===== src/rtl/shift_pkg.sv =====
// Mode codes, sideband struct and mode helpers shared by the shift_pipe stages.
// The sideband carry field exists only when SHIFT_PIPE_CARRY_EN is defined.
package shift_pkg;

    localparam logic [2:0] MODE_SLL = 3'b000;
    localparam logic [2:0] MODE_SRL = 3'b001;
    localparam logic [2:0] MODE_SRA = 3'b010;
    localparam logic [2:0] MODE_ROR = 3'b011;
    localparam logic [2:0] MODE_ROL = 3'b100;

    // Wide enough for WIDTH up to 256; each stage only looks at its own bit.
    localparam int SB_SHAMT_W = 8;

    typedef struct packed {
        logic [2:0]            mode;
        logic [SB_SHAMT_W-1:0] shamt;
        logic                  sign;
`ifdef SHIFT_PIPE_CARRY_EN
        logic                  carry;
`endif
    } sideband_t;

    function automatic logic is_left(input logic [2:0] mode);
        return (mode == MODE_SLL) || (mode == MODE_ROL);
    endfunction

    function automatic logic is_rot(input logic [2:0] mode);
        return (mode == MODE_ROR) || (mode == MODE_ROL);
    endfunction

    function automatic logic is_pass(input logic [2:0] mode);
        return mode > MODE_ROL;
    endfunction

endpackage


===== src/rtl/shift_stage.sv =====
// One registered conditional right shift/rotate by DIST, one cycle, with its valid bit.
// Loads whenever empty or downstream accepts; holds data and sideband while stalled.
module shift_stage
    import shift_pkg::*;
#(
    parameter int WIDTH = 32,
    parameter int DIST  = 1
) (
    input  logic             clk,
    input  logic             rst_n,
    input  logic             in_valid,
    output logic             in_ready,
    input  logic [WIDTH-1:0] in_data,
    input  sideband_t        in_sb,
    output logic             out_valid,
    input  logic             out_ready,
    output logic [WIDTH-1:0] out_data,
    output sideband_t        out_sb
);

    localparam int SEL = $clog2(DIST);

    logic [WIDTH-1:0] shifted;
    logic             fill;

    assign in_ready = !out_valid || out_ready;

    always_comb begin
        fill    = (in_sb.mode == MODE_SRA) && in_sb.sign;
        shifted = in_data;
        if (in_sb.shamt[SEL]) begin
            if (is_rot(in_sb.mode)) begin
                shifted = {in_data[DIST-1:0], in_data[WIDTH-1:DIST]};
            end else begin
                shifted = {{DIST{fill}}, in_data[WIDTH-1:DIST]};
            end
        end
    end

    always_ff @(posedge clk or negedge rst_n) begin
        if (!rst_n) begin
            out_valid <= 1'b0;
            out_data  <= '0;
            out_sb    <= '0;
        end else if (in_ready) begin
            out_valid <= in_valid;
            if (in_valid) begin
                out_data <= shifted;
                out_sb   <= in_sb;
            end
        end
    end

endmodule


===== src/rtl/shift_pipe.sv =====
// Pipelined barrel shifter (SLL/SRL/SRA/ROR/ROL), SHW register stages, bubble-collapsing
// valid/ready chain so in_ready follows out_ready combinationally. SHIFT_PIPE_CARRY_EN adds out_carry.
module shift_pipe
    import shift_pkg::*;
#(
    parameter int WIDTH = 32,
    parameter int SHW   = $clog2(WIDTH)
) (
    input  logic             clk,
    input  logic             rst_n,
    input  logic             in_valid,
    output logic             in_ready,
    input  logic [WIDTH-1:0] in_data,
    input  logic [SHW-1:0]   in_shamt,
    input  logic [2:0]       in_mode,
    output logic             out_valid,
    input  logic             out_ready,
    output logic [WIDTH-1:0] out_data
`ifdef SHIFT_PIPE_CARRY_EN
    ,
    output logic             out_carry
`endif
);

    function automatic logic [WIDTH-1:0] bitrev(input logic [WIDTH-1:0] x);
        logic [WIDTH-1:0] r;
        for (int i = 0; i < WIDTH; i++) begin
            r[i] = x[WIDTH-1-i];
        end
        return r;
    endfunction

    // Index 0 is the pipe input, index k+1 is the register of stage k.
    logic [WIDTH-1:0] d   [SHW+1];
    sideband_t        sb  [SHW+1];
    logic             v   [SHW+1];
    logic             rdy [SHW+1];
    sideband_t        sb_entry;

`ifdef SHIFT_PIPE_CARRY_EN
    logic [SHW-1:0] shamt_dec;
    logic [SHW-1:0] shamt_neg;
`endif

    always_comb begin
        sb_entry       = '0;
        sb_entry.mode  = in_mode;
        // Pass-through modes ride the pipe unshifted.
        sb_entry.shamt = is_pass(in_mode) ? '0 : SB_SHAMT_W'(in_shamt);
        sb_entry.sign  = in_data[WIDTH-1];
`ifdef SHIFT_PIPE_CARRY_EN
        shamt_dec = in_shamt - SHW'(1);
        shamt_neg = SHW'(0) - in_shamt;
        if (in_shamt != '0) begin
            case (in_mode)
                MODE_SLL, MODE_ROL:           sb_entry.carry = in_data[shamt_neg];
                MODE_SRL, MODE_SRA, MODE_ROR: sb_entry.carry = in_data[shamt_dec];
                default:                      sb_entry.carry = 1'b0;
            endcase
        end
`endif
    end

    // Left operations reuse the right-shift stages between two bit reversals.
    assign d[0]     = is_left(in_mode) ? bitrev(in_data) : in_data;
    assign sb[0]    = sb_entry;
    assign v[0]     = in_valid;
    assign rdy[SHW] = out_ready;
    assign in_ready = rdy[0];

    for (genvar k = 0; k < SHW; k++) begin : g_stage
        shift_stage #(
            .WIDTH (WIDTH),
            .DIST  (1 << k)
        ) u_stage (
            .clk       (clk),
            .rst_n     (rst_n),
            .in_valid  (v[k]),
            .in_ready  (rdy[k]),
            .in_data   (d[k]),
            .in_sb     (sb[k]),
            .out_valid (v[k+1]),
            .out_ready (rdy[k+1]),
            .out_data  (d[k+1]),
            .out_sb    (sb[k+1])
        );
    end

    assign out_valid = v[SHW];
    assign out_data  = is_left(sb[SHW].mode) ? bitrev(d[SHW]) : d[SHW];

`ifdef SHIFT_PIPE_CARRY_EN
    assign out_carry = sb[SHW].carry;
`endif

    logic unused_sb;
    assign unused_sb = ^{sb[SHW].shamt, sb[SHW].sign};

endmodule


===== config.mk =====
export PLATFORM = asap7
export DESIGN_NAME = shift_pipe
export DESIGN_NICKNAME = d
export VERILOG_FILES = /design/src/rtl/shift_pkg.sv /design/src/rtl/shift_stage.sv /design/src/rtl/shift_pipe.sv
export SDC_FILE = /design/constraint.sdc
export NUM_CORES = 1
export LEC_CHECK = 0
export BUFFER_PORTS_ARGS = -buffer_cell BUFx2_ASAP7_75t_R
export CAP_MARGIN = 20
export CORE_MARGIN = 2
export CORE_UTILIZATION = 40
export CORNER = WC
export DETAILED_ROUTE_END_ITERATION = 8
export GPL_TIMING_DRIVEN = 0
export PLACE_DENSITY = 0.67
export SLEW_MARGIN = 20
export SYNTH_ARGS = -nofsm -noshare
export SYNTH_HDL_FRONTEND = slang
export SYNTH_SLANG_ARGS = --single-unit
export TNS_END_PERCENT = 50

===== constraint.sdc =====
# times in ps, capacitances in fF
create_clock -name clk -period 480 [get_ports clk]
set_input_delay 96 -clock clk [delete_from_list [all_inputs] [get_ports clk]]
set_output_delay 96 -clock clk [all_outputs]
set_load 5 [all_outputs]

# == Yosys cells after proc, flatten, opt, wreduce, memory -nomap -nowiden ==
# Index checks and enable logic that the tools add are counted.
# classes
eq_ne,16
n_lt_le_gt_ge,1
reduce_logical,29
muxes,13
# ops
op,n
32-bit 2-to-1 mux,12
3-bit by 2-bit equality test with 1-bit output (second input constant),10
3-bit equality test (second input constant),6
1-bit logical OR,12
2-bit AND reduction,5
3-bit logical NOT,2
1-bit logical AND,5
1-bit logical NOT,5
5-bit 2-to-1 mux,1
3-bit > comparator (second input constant),1
# totals
wordCells,82
output_inout_bits,34
input_bits,44
reg_bits,204

# == Depth between registers and ports, before layout ==
# Gate-level depths: netlist (run 1).
# logic_depth
word_depth,7
mapped_depth,8
ltp_nobuf,5

# == By module ==
# From an unflattened synthesis (run 1), not the netlist that was laid out.
# unflattened
cells_unflattened,1522
area_unflattened_um2,198.565
# by_module_without_submodules
mod,seq_area_each_um2,area_per_inst_um2,instances,cells_each
shift_stage (g_stage[4].u_stage),17.059,39.439,1,296
shift_stage (g_stage[3].u_stage),17.059,37.806,1,287
shift_stage (g_stage[2].u_stage),17.059,35.473,1,265
shift_stage (g_stage[1].u_stage),17.059,35.152,1,262
shift_stage (g_stage[0].u_stage),17.059,34.744,1,256
shift_pipe,0.000,15.951,1,156

# == Worst setup path after synthesis (run 1) ==
# Ideal clock, no wire load.
# synth_timing
path_kind,reg-to-reg
start,reg g_stage[4].u_stage.out_valid
end,reg g_stage[0].u_stage.out_data[14]
path_buffers,4
period_less_slack_ps,465.6
slack_ps,14.4
setup_ps,34.0
stages_incl_launch_ff,9
arrival_time_ps,431.6
path_cell_list,DFFASRHQNx1 OR4x1 BUFx6f OR3x1 BUFx6f NAND2x1 BUFx3 BUFx2 AO21x2
# synth_via
elab_chain_cells,7
# synth_rtl
item,line,rtl
start: declaration,shift_stage.sv:15,"output logic out_valid,"
start signal: assignment,shift_stage.sv:46,out_valid <= in_valid;
1-bit logical NOT,shift_stage.sv:26,assign in_ready = !out_valid || out_ready;
1-bit logical OR (5 in series),shift_stage.sv:26,
named net in_ready,shift_pipe.sv:12,"output logic in_ready,"
2-bit AND reduction (no source line),--,
end signal: assignment,shift_stage.sv:48,out_data <= shifted;
end: declaration,shift_stage.sv:17,"output logic [WIDTH-1:0] out_data,"
# The timed path passes the listed nets, and every way through them passes these cells.
# A chain may end at the register's enable or synchronous reset.

# == Worst setup path after layout (run 1) ==
# layout_timing
start,reg g_stage[4].u_stage.out_sb[9] in the netlist's numbering
end,out out_data[22]
# layout_via
elab_chain_cells,3
# layout_rtl
item,line,rtl
start: declaration,shift_stage.sv:18,output sideband_t out_sb
start signal: assignment,shift_stage.sv:49,out_sb <= in_sb;
3-bit equality test or 3-bit logical NOT (tied branches),shift_pkg.sv:24,return (mode == MODE_SLL) || (mode == MODE_ROL);
1-bit logical OR *,shift_pkg.sv:24,
32-bit 2-to-1 mux *,shift_pipe.sv:90,assign out_data = is_left(sb[SHW].mode) ? bitrev(d[SHW]) : d[SHW];
end: declaration,shift_pipe.sv:18,output logic [WIDTH-1:0] out_data
# Mark *: on every way between the ends. The rest lies on a longest branch, timed or not.

==> summary.txt, run 1 <==
Outcome
  • Status: finished, violations left
  • Failing checks: setup timing

Worst setup path
  • Critical Path Source Type: flop
  • CP max stage cell: DFFASRHQNx1
  • Critical path data arrival time: 429 ps
  • CP Capture Type: output port
  • Data required, critical path: 384 ps
  • R2r worst-path depth: 7
  • Most used cell, CP: BUFx6f
  • Reg-to-Reg Start: g_stage[4].u_stage.out_valid
  • WP depth: 7
  • Critical path type: flop to output port
  • Crit path largest cell delay: 95 ps
  • CP cell instances: BUFx6f > NAND2x2 > BUFx6f > BUFx12f > NAND2x1 > OA21x2 > BUFx6f
  • CP top delay family: buffers and inverters
  • Worst Path Max Fanout: 5
  • Worst setup path start: g_stage[4].u_stage.out_sb[9]
  • Crit path buf inv count: 4

Timing
  • Setup violations, final: 33
  • Post-layout min period: 525 ps
  • RSZ-0062 raised after global routing: true
  • Worst Setup Slack, final: -44.9 ps
  • Normalized max-slew margin: 55.7%
  • Final Skew: 11.4 ps
  • Crit share post-route: 109%
  • Slew Viols, Final: 0
  • Slew @ Worst Pin: 142 ps
  • Fin. Hold Viols: 0
  • Fmax: 1910 MHz

Synthesis
  • Simple-Gate Fraction of Synth Area: 12.4%
  • Area contributors post-synth: DFFASRHQNx1 46%, AO21x1 9.5%, OA211x2 9.5%, NAND2x1 7.6%, OA21x2 6.3%
  • Mapped Avg Cell Area: 0.137 µm²
  • Synth Cell Area: 158 µm²
  • Adder-cell share of the synthesized area: 0%
  • Yosys top cell by area: DFFASRHQNx1
  • Main combinational cell family by area after synthesis: compound AO/OA/AOI/OAI gates
  • Yosys warnings: 1
  • Compound-cell area share of the yosys netlist: 32.4%
  • Xor/xnor share of the synthesized area: 0%
  • Synth Register Bits: 193
  • Seq/Total Area, Yosys: 46.3%
  • Mapped Cells: 1151
  • Netlist cell types: 29
  • Share of the synthesized area in the top cell type: 46.3%

Final layout
  • Area of the multi-input gates: 71.4 µm²
  • Final instance area: 188 µm²
  • Layout cell share with drive strength beyond 1: 35.7%
  • Area Growth Syn to Fin: 19.3%
  • Filler cell count: 1966
  • Register area: 73.2 µm²
  • Fin cells: 1612
  • Antenna Cells: 0
  • Fin nets: 1499

Min path
  • Hold Path Class: input pin to flop
  • Hold path depth: 3
  • Hold path start: in_shamt[4]

Drt
  • Highest Signal Layer: M5
  • Vias: 11018
  • DR pass1 iterations: 4
  • DR WL M3: 1770 µm
  • DR DRC count: 0
  • Routed len/inst: 2.02 µm
  • WL M2: 1200 µm
  • Vias per cell: 6.83
  • Routed wl M4: 227 µm
  • Drt total wl: 3260 µm
  • Post-route ant nets: 0
  • DRT iter0 DRCs: 214

Power and ir drop
  • Maximum VDD drop: 3490 µV
  • Leak: 1760 nW
  • PwrDens: 9610 nW/µm²

Floorplanning
  • Cell row count: 72
  • Core region area: 384 µm²
  • Die X: 23.9 µm
  • Die height: 23.9 µm
  • I/O pin count: 78
  • Die area: 570 µm²
  • Initial core utilization: 41.1%

Clock network
  • CTS tree: done
  • Htree depth: 4
  • Root Driver: BUFx4
  • Clock insertion delay at the later pin of the skew report: 129 ps
  • Total CTS buffers: 17
  • Reg clk slew, reported paths: 31 ps
  • CTS max path bufs: 2
  • Sink Count: 193

Global routing
  • Gr ovfl total: 0
  • All-Layer GR Usage: 7.00%
  • Vias in the first global route: 10413
  • First-pass GRT wire length: 5220 µm
  • Largest net degree at the start of global routing: 61

Placed design
  • Place WS: -30.8 ps
  • Final HPWL DP: 2670 µm
  • # port buffers: 75
  • Placed insts: 1565
  • GPL Wtd Cong: 0.548
  • Dpl cell area: 177 µm²

Job
  • Max-Cap Viols: 0
-- routing by layer --
layer,GRT usage (%),up-vias
M7,0,-
M3,16.2,471
M1,-,4331
M2,14.4,6175
M4,1.67,41
M5,1.39,0
M6,0,0
-- repair_timing --
action,in CTS,in global routing
hold buffers,3,0
setup endpoints to repair,79,99
gates cloned,1,0
pin swaps,2,2
endpoints found under the hold margin,22,0
gates resized for setup,113,9
setup buffers,13,0
-- logic make-up after synthesis --
family | Yosys count
AND/OR/NAND/NOR | 222
other | 1
AO/OA/AOI/OAI | 489
buffers and inverters | 246
flip-flops | 193
-- stage by stage --
stage	hold slack (ps)	TNS, ps	power [mW]	util [%]
final	11.0	-1131	1.81	49.0
after global routing	5.16	-1662	1.88	49.0
after CTS	8.29	-1919	1.81	49.0
after detailed placement	91.3	-1039	1.45	46.2
after global placement	90.5	-40918	1.44	45.8
after floorplan	67.8	0	1.30	-
-- synthesized netlist by cell type --
master	instances
OAI21x1	4
AO22x1	3
AO32x1	1
OR2x4	1
INVx1	157
AOI21x1	18
TIEHIx1	1
OA211x2	129
OR4x1	2
AND3x1	24
AND2x2	6
AND4x1	2
AO221x1	3
BUFx3	1
OR2x2	31
BUFx6f	5
AND2x4	1
OAI22x1	28
DFFASRHQNx1	193
BUFx12f	1
NOR2x1	9
NAND2x1	138
OA31x2	1
OA22x2	1
OA21x2	98
OR3x1	8
AO21x2	31
BUFx2	82
AO21x1	172
-- state kept, by name (all words and copies together) (netlist names) --
signal	cells
g_stage.u_stage.out_data	160
g_stage.u_stage.out_valid	5
g_stage.u_stage.out_sb	28
-- placed cells by master (no fill, tap or decap), types with 3 or more instances in the layout --
cell type,instances
OAI22x1,28
BUFx4f,9
BUFx10,18
AND3x1,24
AO21x1,172
BUFx12f,4
OA211x2,129
OR3x1,8
INVx1,157
TIEHIx1,193
NOR2x1,7
INVx6,3
AO221x1,3
OR2x2,31
AO21x2,31
AOI21x1,18
OA21x2,98
NAND2x2,9
BUFx2,117
AO22x1,3
BUFx3,23
DFFASRHQNx1,193
NAND2x1,129
AND2x2,6
OAI21x1,4
BUFx24,3
BUFx6f,24
-- tightest hold or removal path, stage by stage --
cell,delay [ps]
BUFx2,23
AND3x1,21
AO21x1,26
-- path summary, 6_finish.rpt --
path,slack (ps),end
setup / recovery,-45,out_data[22]
hold / removal,11,g_stage[0].u_stage.out_sb[5]
setup reg to reg,17,g_stage[0].u_stage.out_data[23]
hold reg to reg,88,g_stage[2].u_stage.out_sb[5]
max in group asynchronous,316,g_stage[0].u_stage.out_data[15]
min in group asynchronous,24,g_stage[4].u_stage.out_data[17]
-- report_power, final --
group / total [mW] / internal, mW / leakage [nW] / switching (mW)
clock: 0.300 / 0.146 / 107 / 0.154
sequential: 0.655 / 0.541 / 456 / 0.113
combinational: 0.855 / 0.426 / 1200 / 0.427
-- area by class of cell --
| cell class | count | share of cell area [%] |
|---|---|---|
| Sequential cell | 193 | 38.9 |
| Buffer | 87 | 4.17 |
| Multi-Input combinational cell | 711 | 37.9 |
| Timing Repair Buffer | 95 | 5.32 |
| Clock inverter | 13 | 1.37 |
| Inverter | 157 | 3.65 |
| Tap cell | 144 | 2.23 |
| Clock buffer | 19 | 2.01 |
| Tie cell | 193 | 4.48 |
Note: power is estimated with default switching activity, not from simulation.
==> run 2: changes to the inputs <==
--- a/config.mk
+++ b/config.mk
@@ -5,14 +5,14 @@
 export SDC_FILE = /design/constraint.sdc
 export NUM_CORES = 1
 export LEC_CHECK = 0
-export BUFFER_PORTS_ARGS = -buffer_cell BUFx2_ASAP7_75t_R
 export CAP_MARGIN = 20
 export CORE_MARGIN = 2
 export CORE_UTILIZATION = 40
 export CORNER = WC
 export DETAILED_ROUTE_END_ITERATION = 8
+export DONT_BUFFER_PORTS = 1
 export GPL_TIMING_DRIVEN = 0
-export PLACE_DENSITY = 0.67
+export PLACE_DENSITY = 0.58
 export SLEW_MARGIN = 20
 export SYNTH_ARGS = -nofsm -noshare
 export SYNTH_HDL_FRONTEND = slang
==> summary.txt, run 2 (synthesis gave the netlist of run 1 again) <==
Outcome
  • Status: finished, violations left (unchanged)
  • Failing checks: setup timing (unchanged)

Placed design
  • GPL Wtd Cong: 0.569 (was 0.548)
  • Final HPWL DP: 2690 µm (was 2670 µm)
  • Dpl cell area: 171 µm² (was 177 µm²)
  • Placed insts: 1487 (was 1565)
  • # port buffers: 0 (was 75)

Final layout
  • Fin cells: 1546 (was 1612)
  • Layout cell share with drive strength beyond 1: 32.4% (was 35.7%)
  • Commonest non-fill, non-tap cells in the layout: 193 x DFFASRHQNx1, 193 x TIEHIx1, 172 x AO21x1 (unchanged)
  • Fin nets: 1433 (was 1499)
  • Area Growth Syn to Fin: 14.5% (was 19.3%)
  • Largest Register: g_stage.u_stage.out_data (unchanged)
  • Regs by FF count: g_stage.u_stage.out_data (160), g_stage.u_stage.out_sb (28), g_stage.u_stage.out_valid (5) (unchanged)
  • Largest register FFs: 160 (unchanged)
  • Antenna Cells: 0 (unchanged)
  • Final instance area: 181 µm² (was 188 µm²)
  • Filler cell count: 2059 (was 1966)

Worst setup path
  • Setup slack, reg-to-reg: 17 ps (about the same)
  • R2r worst-path depth: 7 (unchanged)
  • CP Capture Type: output port (unchanged)
  • R2r endpoint: g_stage[1].u_stage.out_data[30] (was g_stage[0].u_stage.out_data[23])
  • Critical path type: flop to output port (unchanged)
  • Worst setup path start: g_stage[4].u_stage.out_sb[10] (was g_stage[4].u_stage.out_sb[9])
  • Reg-to-Reg Start: g_stage[4].u_stage.out_valid (unchanged)
  • Data required, critical path: 384 ps (about the same)
  • Worst Path Max Fanout: 6 (was 5)
  • Critical Path Source Type: flop (unchanged)
  • Critical path data arrival time: 409 ps (was 429 ps)

Floorplanning
  • Core region area: 384 µm² (unchanged)
  • Die X: 23.9 µm (unchanged)
  • Cell row count: 72 (unchanged)
  • Die area: 570 µm² (unchanged)
  • Die height: 23.9 µm (unchanged)
  • Initial core utilization: 41.1% (unchanged)
  • I/O pin count: 78 (unchanged)

Power and ir drop
  • Maximum VDD drop: 3640 µV (was 3490 µV)
  • PwrDens: 9510 nW/µm² (was 9610 nW/µm²)
  • Leak: 1620 nW (was 1760 nW)

Timing
  • Fmax: 1980 MHz (was 1910 MHz)
  • Normalized max-slew margin: 41.1% (was 55.7%)
  • Worst Setup Slack, final: -24.5 ps (was -44.9 ps)
  • Crit share post-route: 105% (was 109%)
  • Fin. Hold Viols: 0 (unchanged)
  • Setup violations, final: 33 (unchanged)
  • Slew Viols, Final: 0 (unchanged)
  • RSZ-0062 raised after global routing: true (unchanged)
  • Hold Slack: 10.6 ps (was 11.0 ps)
  • Post-layout min period: 505 ps (was 525 ps)
  • Slew @ Worst Pin: 188 ps (was 142 ps)
  • Final Skew: 10.4 ps (was 11.4 ps)

Job
  • Max-Cap Viols: 0 (unchanged)

Drt
  • Post-route ant nets: 0 (unchanged)
  • DR DRC count: 0 (unchanged)
  • DR pass1 iterations: 4 (unchanged)
  • Routed wl M4: 196 µm (was 227 µm)
  • Drt total wl: 3380 µm (was 3260 µm)
  • DR WL M3: 1870 µm (was 1770 µm)
  • WL M2: 1250 µm (was 1200 µm)
  • Vias per cell: 6.89 (was 6.83)
  • DRT iter0 DRCs: 222 (was 214)
  • Vias: 10645 (was 11018)
  • Routed len/inst: 2.18 µm (was 2.02 µm)

Min path
  • Hold path depth: 3 (unchanged)
  • Hold path start: out_ready (was in_shamt[4])
  • Hold Path Class: input pin to flop (unchanged)
  • WHS Endpoint: g_stage[3].u_stage.out_valid (was g_stage[0].u_stage.out_sb[5])

Clock network
  • CTS tree: done (unchanged)
  • Sink Count: 193 (unchanged)
  • Total CTS buffers: 17 (unchanged)
  • Htree depth: 4 (unchanged)
  • Clock insertion delay at the later pin of the skew report: 129 ps (about the same)
  • Reg clk slew, reported paths: 27 ps (was 31 ps)
  • CTS max path bufs: 2 (unchanged)
  • Root Driver: BUFx4 (unchanged)

Global routing
  • All-Layer GR Usage: 7.12% (was 7.00%)
  • Vias in the first global route: 10004 (was 10413)
  • First-pass GRT wire length: 5220 µm (about the same)
  • Largest net degree at the start of global routing: 194 (was 61)
  • Gr ovfl total: 0 (unchanged)
==> run 2: worst max path at each step <==
stage                                                 end  slack [ps]  cells past startpoint
final                                        out_data[21]         -25                      6
after global routing                         out_data[21]         -40                      6
after CTS                                        in_ready         -30                      4
after detailed placement  g_stage[0].u_stage.out_data[16]         -29                      8
after global placement    g_stage[0].u_stage.out_data[16]         -29                      8
after floorplan           g_stage[0].u_stage.out_data[14]          14                      8
==> run 2: timing repair <==
action | 4_1_cts | 5_1_grt
pin swaps | 6 | 5
cloned | 1 | 1
hold buffers | 10 | 3
endpoints found under the setup margin | 85 | 81
setup buffers | 10 | 1
endpoints found under the hold margin | 202 | 56
==> run 2: cell type report <==
class	instances	area, µm²	area share (%)
inverter	157	6.87	3.80
tap	144	4.20	2.32
buffer	88	7.61	4.21
multi-input combinational	712	71.3	39.5
tie	193	8.44	4.67
sequential	193	73.2	40.5
clock inverter	11	1.76	0.976
timing repair buffer	27	3.30	1.82
clock buffer	21	4.10	2.27
==> run 2: critical path, cell delays in order (launching register included) <==
cell         delay [ps]
DFFASRHQNx1          94
BUFx6f               37
NAND2x2              22
BUFx6f               39
BUFx12f              33
NAND2x2              12
OA21x2               40
==> run 2: metrics by stage <==
step,setup WS (ps),utilization [%],TNS (ps),total power [mW]
CTS,-30.1,46.7,-625,1.72
global route,-40.4,47.1,-1003,1.79
floorplan,14.4,-,0,1.30
global placement,-28.9,44.4,-828,1.40
finish,-24.5,47.1,-453,1.72
detailed placement,-28.7,44.4,-790,1.40
==> run 2: routing by layer <==
metal	global-route usage [%]	part of all wire, %	up-vias
M4	1.87	5.8	31
M2	14.5	37	6080
M3	16.5	55	334
M1	-	-	4200
M7	0	0	-
M6	0	0	0
M5	1.34	1.8	0
==> run 2: power by group <==
part	internal, mW	switching, mW
Clock	0.150	0.144
Combinational	0.358	0.411
Sequential	0.542	0.113
Total	1.05	0.668
==> run 3: changes to the inputs <==
--- a/config.mk
+++ b/config.mk
@@ -13,7 +13,6 @@
 export DONT_BUFFER_PORTS = 1
 export GPL_TIMING_DRIVEN = 0
 export PLACE_DENSITY = 0.58
-export SLEW_MARGIN = 20
 export SYNTH_ARGS = -nofsm -noshare
 export SYNTH_HDL_FRONTEND = slang
 export SYNTH_SLANG_ARGS = --single-unit
==> constraint.sdc (replaced) <==
# times in ps, capacitances in fF
create_clock -name clk -period 645 [get_ports clk]
set_input_delay 129 -clock clk [delete_from_list [all_inputs] [get_ports clk]]
set_output_delay 129 -clock clk [all_outputs]
set_load 5 [all_outputs]
==> summary.txt, run 3 (synthesis gave the netlist of run 1 again) <==
Timing
  • Worst Setup Slack, final: 26.2 ps (was -24.5 ps)
  • Fin. Hold Viols: 0 (unchanged)
  • Crit share post-route: 95.9%
  • Fmax: 1620 MHz
  • Slew Viols, Final: 0 (unchanged)
  • Normalized max-slew margin: 60.0% (was 41.1%)
  • Slew @ Worst Pin: 128 ps (was 188 ps)
  • Final Skew: 10.5 ps (was 10.4 ps)
  • Setup TNS: 0 ps (was -453 ps)
  • RSZ-0062 raised after global routing: false (was true)
  • Setup violations, final: 0 (was 33)
  • Post-layout min period: 619 ps

Final layout
  • Layout cell share with drive strength beyond 1: 30.8% (was 32.4%)
  • Fin nets: 1411 (was 1433)
  • Fin util: 46.2% (was 47.1%)
  • Area Growth Syn to Fin: 12.5% (was 14.5%)
  • Commonest non-fill, non-tap cells in the layout: 193 x DFFASRHQNx1, 193 x TIEHIx1, 172 x AO21x1 (unchanged)
  • Largest Register: g_stage.u_stage.out_data (unchanged)
  • Final instance area: 178 µm² (was 181 µm²)
  • Antenna Cells: 0 (unchanged)
  • Largest register FFs: 160 (unchanged)
  • Regs by FF count: g_stage.u_stage.out_data (160), g_stage.u_stage.out_sb (28), g_stage.u_stage.out_valid (5) (unchanged)

Power and ir drop
  • Maximum VDD drop: 2710 µV (was 3640 µV)
  • Sequential power share: 38.6% (was 38.1%)
  • Switching Share: 38.9% (was 38.8%)
  • Clk pwr share: 17.4% (was 17.1%)
  • Internal power: 0.768 mW (was 1.05 mW)
  • Comb pwr share: 44.0% (was 44.8%)
  • PwrDens: 7090 nW/µm² (was 9510 nW/µm²)
  • NetSw: 0.489 mW (was 0.668 mW)
  • Leak: 1550 nW (was 1620 nW)

Drt
  • Vias: 10489 (was 10645)
  • Drt total wl: 3290 µm (was 3380 µm)
  • DR pass1 iterations: 4 (unchanged)
  • Post-route ant nets: 0 (unchanged)
  • DR DRC count: 0 (unchanged)
  • Routed len/inst: 2.16 µm (was 2.18 µm)
  • DRT iter0 DRCs: 228 (was 222)
  • Vias per cell: 6.88 (was 6.89)

Floorplanning
  • Die X: 23.9 µm (unchanged)
  • Die area: 570 µm² (unchanged)
  • I/O pin count: 78 (unchanged)
  • Core region area: 384 µm² (unchanged)
  • Die height: 23.9 µm (unchanged)
  • Cell row count: 72 (unchanged)
  • Initial core utilization: 41.1% (unchanged)

Placed design
  • Place WS: 126 ps (was -28.7 ps)
  • Dpl cell area: 171 µm² (unchanged)
  • GPL Wtd Cong: 0.569 (unchanged)
  • # port buffers: 0 (unchanged)
  • Final HPWL DP: 2690 µm (unchanged)

Outcome
  • Status: completed (was finished, violations left)

Clock network
  • CTS tree: done (unchanged)
  • Total CTS buffers: 17 (unchanged)
  • CTS max path bufs: 2 (unchanged)
  • Reg clk slew, reported paths: 28 ps (was 27 ps)
  • Sink Count: 193 (unchanged)
  • Clock insertion delay at the later pin of the skew report: 129 ps (about the same)
  • Htree depth: 4 (unchanged)
  • Root Driver: BUFx4 (unchanged)

Global routing
  • Largest net degree at the start of global routing: 194 (unchanged)
  • First-pass GRT wire length: 5140 µm (was 5220 µm)
  • Vias in the first global route: 9880 (was 10004)
  • Gr ovfl total: 0 (unchanged)
  • All-Layer GR Usage: 7.01% (was 7.12%)

Worst setup path
  • Critical path type: flop to output port (unchanged)
  • Data required, critical path: 516 ps (was 384 ps)
  • CP Capture Type: output port (unchanged)
  • Critical Path Source Type: flop (unchanged)
  • Worst Path Max Fanout: 10 (was 6)
  • Critical path data arrival time: 490 ps (was 409 ps)

Min path
  • Hold Path Class: input pin to flop (unchanged)

Job
  • Max-Cap Viols: 0 (unchanged)
-- run 3: worst paths after layout --
| path | cells past startpoint | from | slack [ps] | endpoint |
|---|---|---|---|---|
| worst max register to register | 8 | g_stage[4].u_stage.out_valid | 130 | g_stage[0].u_stage.out_data[18] |
| min in group asynchronous | 2 | rst_n | 21 | g_stage[4].u_stage.out_sb[9] |
| worst min register to register | 1 | g_stage[3].u_stage.out_valid | 83 | g_stage[4].u_stage.out_valid |
| max in group asynchronous | 4 | rst_n | 389 | g_stage[0].u_stage.out_data[18] |
| worst max-delay path | 5 | g_stage[4].u_stage.out_sb[9] | 26 | out_data[27] |
| worst min-delay path | 2 | out_ready | 17 | g_stage[3].u_stage.out_valid |
-- run 3: stage by stage --
stage / instances / hold slack (ps) / power, mW
floorplan: 1343 / 84.5 / 0.968
global route: 1524 / 8.20 / 1.31
global placement: 1487 / 90.5 / 1.04
finish: 1524 / 17.3 / 1.26
detailed placement: 1487 / 91.3 / 1.04
CTS: 1521 / 14.5 / 1.27
-- run 3: timing repair --
item | in CTS | in global routing
endpoints found under the setup margin | 0 | 18
setup buffers | 0 | 0
endpoints found under the hold margin | 194 | 8
hold buffers | 2 | 1
-- run 3: power groups by stage --
stage / combinational [mW] / clock (mW) / sequential [mW]
2_1_floorplan: 0.490 / 0 / 0.478
3_3_place_gp: 0.547 / 0 / 0.492
3_5_place_dp: 0.551 / 0 / 0.493
4_1_cts: 0.558 / 0.222 / 0.488
5_1_grt: 0.586 / 0.230 / 0.495
6_report: 0.554 / 0.218 / 0.486
-- run 3: area by class of cell --
cell class / instances / area [µm²]
Sequential cell: 193 / 73.2
Fill cell: 2072 / 207
Multi-Input combinational cell: 711 / 70.8
Clock buffer: 21 / 4.10
Tap cell: 144 / 4.20
Clock inverter: 11 / 1.76
Inverter: 157 / 6.87
Timing Repair Buffer: 5 / 1.22
Tie cell: 193 / 8.44
Buffer: 89 / 7.09
-- run 3: critical path: stages, from the launching register on --
cell and delay [ps]:
DFFASRHQNx1 86, BUFx2 52, NAND2x1 35, BUFx2 66
BUFx3 62, OA21x2 57
-- run 3: layer usage --
metal  part of all wire [%]  routed length [µm]  track usage (%)  vias to the layer above
M7                        0                   0                0                        -
M1                        -                   -                -                     4155
M2                       37                1230             14.2                     5982
M6                        0                   0                0                        0
M5                      1.9                  62             1.37                        0
M4                      6.0                 198             1.94                       35
M3                       55                1800             16.2                      317
